File: src/rtl/expr_stim_driver_if.sv
// Operand/result handshake between the stimulus driver and one expression block.
// The master drives operands; the slave returns the packed 90-bit result.
interface expr_stim_driver_if;
  logic        [3:0]  a0;
  logic        [4:0]  a1;
  logic        [5:0]  a2;
  logic signed [3:0]  a3;
  logic signed [4:0]  a4;
  logic signed [5:0]  a5;
  logic        [3:0]  b0;
  logic        [4:0]  b1;
  logic        [5:0]  b2;
  logic signed [3:0]  b3;
  logic signed [4:0]  b4;
  logic signed [5:0]  b5;
  logic               op_valid;
  logic               op_ready;
  logic        [89:0] y;
  logic               y_valid;

  modport master (
    output a0, a1, a2, a3, a4, a5, b0, b1, b2, b3, b4, b5, op_valid,
    input  op_ready, y, y_valid
  );

  modport slave (
    input  a0, a1, a2, a3, a4, a5, b0, b1, b2, b3, b4, b5, op_valid,
    output op_ready, y, y_valid
  );
endinterface

File: src/rtl/expr_stim_driver.sv
// LFSR operand generator and MISR result compressor wrapped around one
// expression-under-test block; a run produces one 32-bit signature.
//
// state | meaning
// IDLE  | after reset, waiting for start
// ISSUE | operands presented, waiting for op_ready
// WAIT  | operands accepted, waiting for y_valid (bounded by TIMEOUT)
// DONE  | run finished or timed out; start begins a new run
module expr_stim_driver #(
  parameter logic [59:0] SEED        = 60'h0_0000_0000_0000_001,
  parameter int          NUM_VECTORS = 256,
  parameter int          TIMEOUT     = 64
) (
  input  logic                clk,
  input  logic                rst,
  input  logic                start,
  expr_stim_driver_if.master  bus,
  output logic                busy,
  output logic                done,
  output logic [31:0]         signature,
  output logic [15:0]         vec_count,
  output logic                const_err,
  output logic                stray_err,
  output logic                timeout_err
);

  localparam logic [59:0] SEED_EFF = (SEED == 60'd0) ? 60'd1 : SEED;
  localparam logic [15:0] NUM_VEC  = 16'(NUM_VECTORS);
  localparam logic [15:0] TO_LOAD  = 16'(TIMEOUT - 1);
  localparam logic [31:0] POLY     = 32'h04C1_1DB7;

  typedef enum logic [1:0] {ST_IDLE, ST_ISSUE, ST_WAIT, ST_DONE} state_t;

  state_t      state, state_nxt;
  logic [59:0] lfsr;
  logic [15:0] wait_cnt;
  logic        launch, handshake, capture, tmo_hit, stray;
  logic [15:0] vec_nxt;
  logic [31:0] fold;
  logic [31:0] sig_nxt;

  assign {bus.a0, bus.a1, bus.a2, bus.a3, bus.a4, bus.a5,
          bus.b0, bus.b1, bus.b2, bus.b3, bus.b4, bus.b5} = lfsr;

  assign vec_nxt = vec_count + 16'd1;
  assign fold    = bus.y[31:0] ^ bus.y[63:32] ^ {6'b0, bus.y[89:64]};
  assign sig_nxt = {signature[30:0], 1'b0} ^ (signature[31] ? POLY : 32'h0) ^ fold;
  assign stray   = bus.y_valid && (state != ST_WAIT);

  always_comb begin
    state_nxt    = state;
    launch       = 1'b0;
    handshake    = 1'b0;
    capture      = 1'b0;
    tmo_hit      = 1'b0;
    bus.op_valid = 1'b0;
    busy         = 1'b0;
    done         = 1'b0;
    case (state)
      ST_IDLE: begin
        if (start) begin
          launch    = 1'b1;
          state_nxt = ST_ISSUE;
        end
      end
      ST_ISSUE: begin
        bus.op_valid = 1'b1;
        busy         = 1'b1;
        if (bus.op_ready) begin
          handshake = 1'b1;
          state_nxt = ST_WAIT;
        end
      end
      ST_WAIT: begin
        busy = 1'b1;
        if (bus.y_valid) begin
          capture   = 1'b1;
          state_nxt = (vec_nxt == NUM_VEC) ? ST_DONE : ST_ISSUE;
        end else if (wait_cnt == 16'd0) begin
          tmo_hit   = 1'b1;
          state_nxt = ST_DONE;
        end
      end
      ST_DONE: begin
        done = 1'b1;
        if (start) begin
          launch    = 1'b1;
          state_nxt = ST_ISSUE;
        end
      end
      default: state_nxt = ST_IDLE;
    endcase
  end

  always_ff @(posedge clk) begin
    if (rst) begin
      state       <= ST_IDLE;
      lfsr        <= SEED_EFF;
      wait_cnt    <= 16'd0;
      signature   <= 32'hFFFF_FFFF;
      vec_count   <= 16'd0;
      const_err   <= 1'b0;
      stray_err   <= 1'b0;
      timeout_err <= 1'b0;
    end else begin
      state <= state_nxt;
      if (launch) begin
        lfsr        <= SEED_EFF;
        signature   <= 32'hFFFF_FFFF;
        vec_count   <= 16'd0;
        const_err   <= 1'b0;
        stray_err   <= 1'b0;
        timeout_err <= 1'b0;
      end
      if (handshake) begin
        lfsr     <= {lfsr[58:0], lfsr[59] ^ lfsr[58]};
        wait_cnt <= TO_LOAD;
      end
      if (capture) begin
        signature <= sig_nxt;
        vec_count <= vec_nxt;
        if ((bus.y[44:41] != 4'h7) || (bus.y[5:0] != 6'h02))
          const_err <= 1'b1;
      end else if (state == ST_WAIT && wait_cnt != 16'd0) begin
        wait_cnt <= wait_cnt - 16'd1;
      end
      if (tmo_hit)
        timeout_err <= 1'b1;
      // placed after launch so a stray result coinciding with start still sticks
      if (stray)
        stray_err <= 1'b1;
    end
  end

endmodule

File: src/flat_wrapper.sv
// flat-port wrapper written by rule: the top's interface ports become plain ports
module expr_stim_driver_flat 
#(
  parameter logic [59:0] SEED        = 60'h0_0000_0000_0000_001,
  parameter int          NUM_VECTORS = 256,
  parameter int          TIMEOUT     = 64
)
  (clk, rst, start, busy, done, signature, vec_count, const_err, stray_err, timeout_err, bus_a0, bus_a1, bus_a2, bus_a3, bus_a4, bus_a5, bus_b0, bus_b1, bus_b2, bus_b3, bus_b4, bus_b5, bus_op_valid, bus_op_ready, bus_y, bus_y_valid);
  expr_stim_driver_if bus_i ();
  input  logic clk;
  input  logic rst;
  input  logic start;
  output logic busy;
  output logic done;
  output logic [31:0] signature;
  output logic [15:0] vec_count;
  output logic const_err;
  output logic stray_err;
  output logic timeout_err;
  output wire logic [$bits(bus_i.a0)-1:0] bus_a0;
  output wire logic [$bits(bus_i.a1)-1:0] bus_a1;
  output wire logic [$bits(bus_i.a2)-1:0] bus_a2;
  output wire logic [$bits(bus_i.a3)-1:0] bus_a3;
  output wire logic [$bits(bus_i.a4)-1:0] bus_a4;
  output wire logic [$bits(bus_i.a5)-1:0] bus_a5;
  output wire logic [$bits(bus_i.b0)-1:0] bus_b0;
  output wire logic [$bits(bus_i.b1)-1:0] bus_b1;
  output wire logic [$bits(bus_i.b2)-1:0] bus_b2;
  output wire logic [$bits(bus_i.b3)-1:0] bus_b3;
  output wire logic [$bits(bus_i.b4)-1:0] bus_b4;
  output wire logic [$bits(bus_i.b5)-1:0] bus_b5;
  output wire logic [$bits(bus_i.op_valid)-1:0] bus_op_valid;
  input wire logic [$bits(bus_i.op_ready)-1:0] bus_op_ready;
  input wire logic [$bits(bus_i.y)-1:0] bus_y;
  input wire logic [$bits(bus_i.y_valid)-1:0] bus_y_valid;
  assign bus_a0 = bus_i.a0;
  assign bus_a1 = bus_i.a1;
  assign bus_a2 = bus_i.a2;
  assign bus_a3 = bus_i.a3;
  assign bus_a4 = bus_i.a4;
  assign bus_a5 = bus_i.a5;
  assign bus_b0 = bus_i.b0;
  assign bus_b1 = bus_i.b1;
  assign bus_b2 = bus_i.b2;
  assign bus_b3 = bus_i.b3;
  assign bus_b4 = bus_i.b4;
  assign bus_b5 = bus_i.b5;
  assign bus_op_valid = bus_i.op_valid;
  assign bus_i.op_ready = bus_op_ready;
  assign bus_i.y = bus_y;
  assign bus_i.y_valid = bus_y_valid;
  expr_stim_driver #(.SEED(SEED), .NUM_VECTORS(NUM_VECTORS), .TIMEOUT(TIMEOUT)) u_core (.clk(clk), .rst(rst), .start(start), .bus(bus_i), .busy(busy), .done(done), .signature(signature), .vec_count(vec_count), .const_err(const_err), .stray_err(stray_err), .timeout_err(timeout_err));
endmodule
File: config.mk
export PLATFORM = asap7
export DESIGN_NAME = expr_stim_driver_flat
export DESIGN_NICKNAME = d
export VERILOG_FILES = /design/src/rtl/expr_stim_driver_if.sv /design/src/rtl/expr_stim_driver.sv /design/src/flat_wrapper.sv
export SDC_FILE = /design/constraint.sdc
export NUM_CORES = 1
export LEC_CHECK = 0
export BUFFER_PORTS_ARGS = -buffer_cell BUFx2_ASAP7_75t_R
export CAP_MARGIN = 5
export CORE_UTILIZATION = 35
export CORNER = BC
export CTS_BUF_LIST = BUFx4_ASAP7_75t_R BUFx8_ASAP7_75t_R
export CTS_CLUSTER_SIZE = 10
export DETAILED_ROUTE_END_ITERATION = 10
export PLACE_DENSITY = 0.59
export SLEW_MARGIN = 20
export SYNTH_ARGS = -nofsm -noshare
export SYNTH_HDL_FRONTEND = slang
export SYNTH_SLANG_ARGS = --single-unit
File: constraint.sdc
# times in ps, capacitances in fF
create_clock -name clk -period 310 [get_ports clk]
set_input_delay 93 -clock clk [delete_from_list [all_inputs] [get_ports clk]]
set_output_delay 93 -clock clk [all_outputs]
set_load 5 [all_outputs]
==> reports/qor.csv <==
metric,value,unit
first drt pass iteration count,4,
Setup TNS,0,ps
startpoint class of the critical path,flip-flop,
Avg WL per Cell,1.93,microns
Setup Viol. Count Final,0,
Clock Skews,4.59,ps
Synth-to-Final Area Change,21.7,%
Fmax achieved,3400,MHz
Top Ports,209,
Final Max Tran Viols,0,
final hold viol count,0,
crit-path cells,XNOR2x2 -> INVx1 -> BUFx2,
DIE HEIGHT,19.4,microns
initial drt markers,258,
Routed Antenna Nets,0,
Hold Crit Class,reg2reg,
Util after Layout,43.0,%
Vias,7606,
global-route wire length before repair,3.57,mm
cell area after synthesis,106,sq um
Vias/cell,6.53,
final worst path period share,94.8,%
DIE AREA,376,sq um
syn_nets,929,
Setup WS post-layout,16.1,ps
dpl hpwl,1.64,mm
pre-CTS setup slack,56.3,ps
Core Area,300,sq um
async set-reset flop share out of synthesis,0,%
Buffers & Inverters on Critical Path,2,
CP Data Required Time,217,ps
GPL Wtd Cong,0.526,
H-tree depth,4,
Die Wd,19.4,microns
Leak,87.8,nW
sequential area share after synthesis,35.6,%
Power Total,2.39,mW
peak per-stage delay on the critical path,70,ps
drt drc,0,
max_cap viols,0,
multi-input logic area,58.5,sq um
Yosys top cell area share,35.6,%
Peak VDD IR,4.89,mV
status,"complete, no violations",
FILL cells,1543,
Least-Margin Pin Slew,124,ps
post-synthesis instance total,834,
post-layout min period,294,ps
"CP delay by family, top",flip-flops,
share of cells above drive strength 1,45.6,%
hold slack,40.3,ps
CTS tree,done,
Netlist cell types,30,
Worst setup EP type,output port,
clock transition at the registers of the reported paths,15,ps
ys flop type,DFFHQNx1,
unrepaired setup endpoints after global routing,no,
Antenna diodes,0,
Total GRT Usage,7.28,%
total power per unit cell area,18600,mW/mm^2
synthesized flop and latch total,129,
CTS Buf Count,17,
later-pin clock latency in the skew report,59,ps
Total Nets Final,1119,
Critical Path Fanout Max,13,
post_cts resized,0,
CP max stage cell,DFFHQNx1,
top area cells in the synthesized netlist,"DFFHQNx1 (36%), XNOR2x2 (16%), OR3x1 (7.9%), OA21x2 (6.9%), INVx1 (5.3%)",
GRT Residual Overflow,0,
WS Path Type,reg2out,
"top cells by count, synth","DFFHQNx1 (129), INVx1 (129), XNOR2x2 (108), OR3x1 (95), OA21x2 (72)",
largest net degree at the start of global routing,52,
Reg area,37.6,sq um
cts hold-fix bufs,0,
number of global-route vias before repair,7168,
CTS Sinks,129,
Buffers on Ports,208,
Clock Path Buffers,2,
relative slew slack,61.2,%
WL final,2.25,mm
CP arrival,201,ps
"Avg Cell Area, Syn",0.127,sq um
Synth Warn #,1,
Yosys top cell by area,DFFHQNx1,
initial core utilization,35.3,%
cell at the root of the clock tree,BUFx4,
setup bufs post-CTS,0,
Site Rows,64,
## metal layers
layer | part of all wire [%] | routed length [microns] | vias up | GRT usage (%)
M3 | 43 | 971 | 432 | 12.9
M6 | 0 | 0 | 0 | 0
M2 | 42 | 944 | 3965 | 16.8
M7 | 0 | 0 | - | 0
M4 | 11 | 239 | 112 | 3.74
M5 | 4.2 | 95 | 0 | 2.47
M1 | - | - | 3097 | -
## logic make-up after synthesis
kind of cell	share of synthesized area [%]
compound gates	18.1
xor+xnor	16.4
buf+inv	9.18
flops	35.6
simple gates	20.8
## metrics by stage
stage | instance area (sq um) | cells
finish | 129 | 1165
global route | 129 | 1165
detailed placement | 122 | 1133
floorplan | 106 | 834
CTS | 129 | 1165
global placement | 122 | 1133
## cells in the final DEF (no fill, tap or decap), drive strengths merged, types with 2 or more instances in the layout
cell,synthesis,layout
OR4,10,10
OAI21,10,10
OR3,97,97
INV,130,137
AOI21,13,13
AO221,16,16
DFFHQN,129,129
OR2,5,5
AND2,10,10
AND3,14,14
BUF,53,241
AOI211,5,5
NAND2,33,33
NAND3,2,2
NOR2,64,64
CKINVDC,0,8
OA211,14,14
XNOR2,108,108
OA21,72,72
AO22,12,12
AND4,6,6
AO21,27,27
## final timing paths
kind                            start                  end  slack, ps  depth (start not counted)
setup / recovery      u_core.state[0]                 busy         16                          3
hold / removal    u_core.wait_cnt[15]  u_core.wait_cnt[14]         40                          2
setup reg to reg      u_core.state[0]      u_core.lfsr[46]         65                          6
hold reg to reg   u_core.wait_cnt[15]  u_core.wait_cnt[14]         40                          2
## final cells by class
class | instances | share of cell area (%)
multi-input combinational | 522 | 45.4
sequential | 129 | 29.2
timing repair buffer | 224 | 13.0
inverter | 130 | 4.43
tap | 128 | 2.90
clock inverter | 15 | 2.74
clock buffer | 17 | 2.25
## state kept, by name, indices dropped and copies added (netlist names)
| name | cells |
|---|---|
| u_core.wait_cnt | 16 |
| u_core.vec_count | 16 |
| u_core.const_err | 1 |
| u_core.state | 2 |
| u_core.stray_err | 1 |
| u_core.timeout_err | 1 |
| u_core.lfsr | 60 |
| u_core.signature | 32 |
## where the power goes
group	switching [mW]	leakage (nW)	total [mW]	internal [mW]
sequential	0.0683	20.1	0.810	0.741
combinational	0.488	63.6	0.950	0.461
clock	0.341	4.15	0.634	0.293
total	0.897	87.8	2.39	1.50
## worst min-delay path: stages (launching register included)
cell and delay (ps):
DFFHQNx1 39, OR4x1 13, NAND2x1 5
No activity file was read; power rests on OpenSTA's default activity.
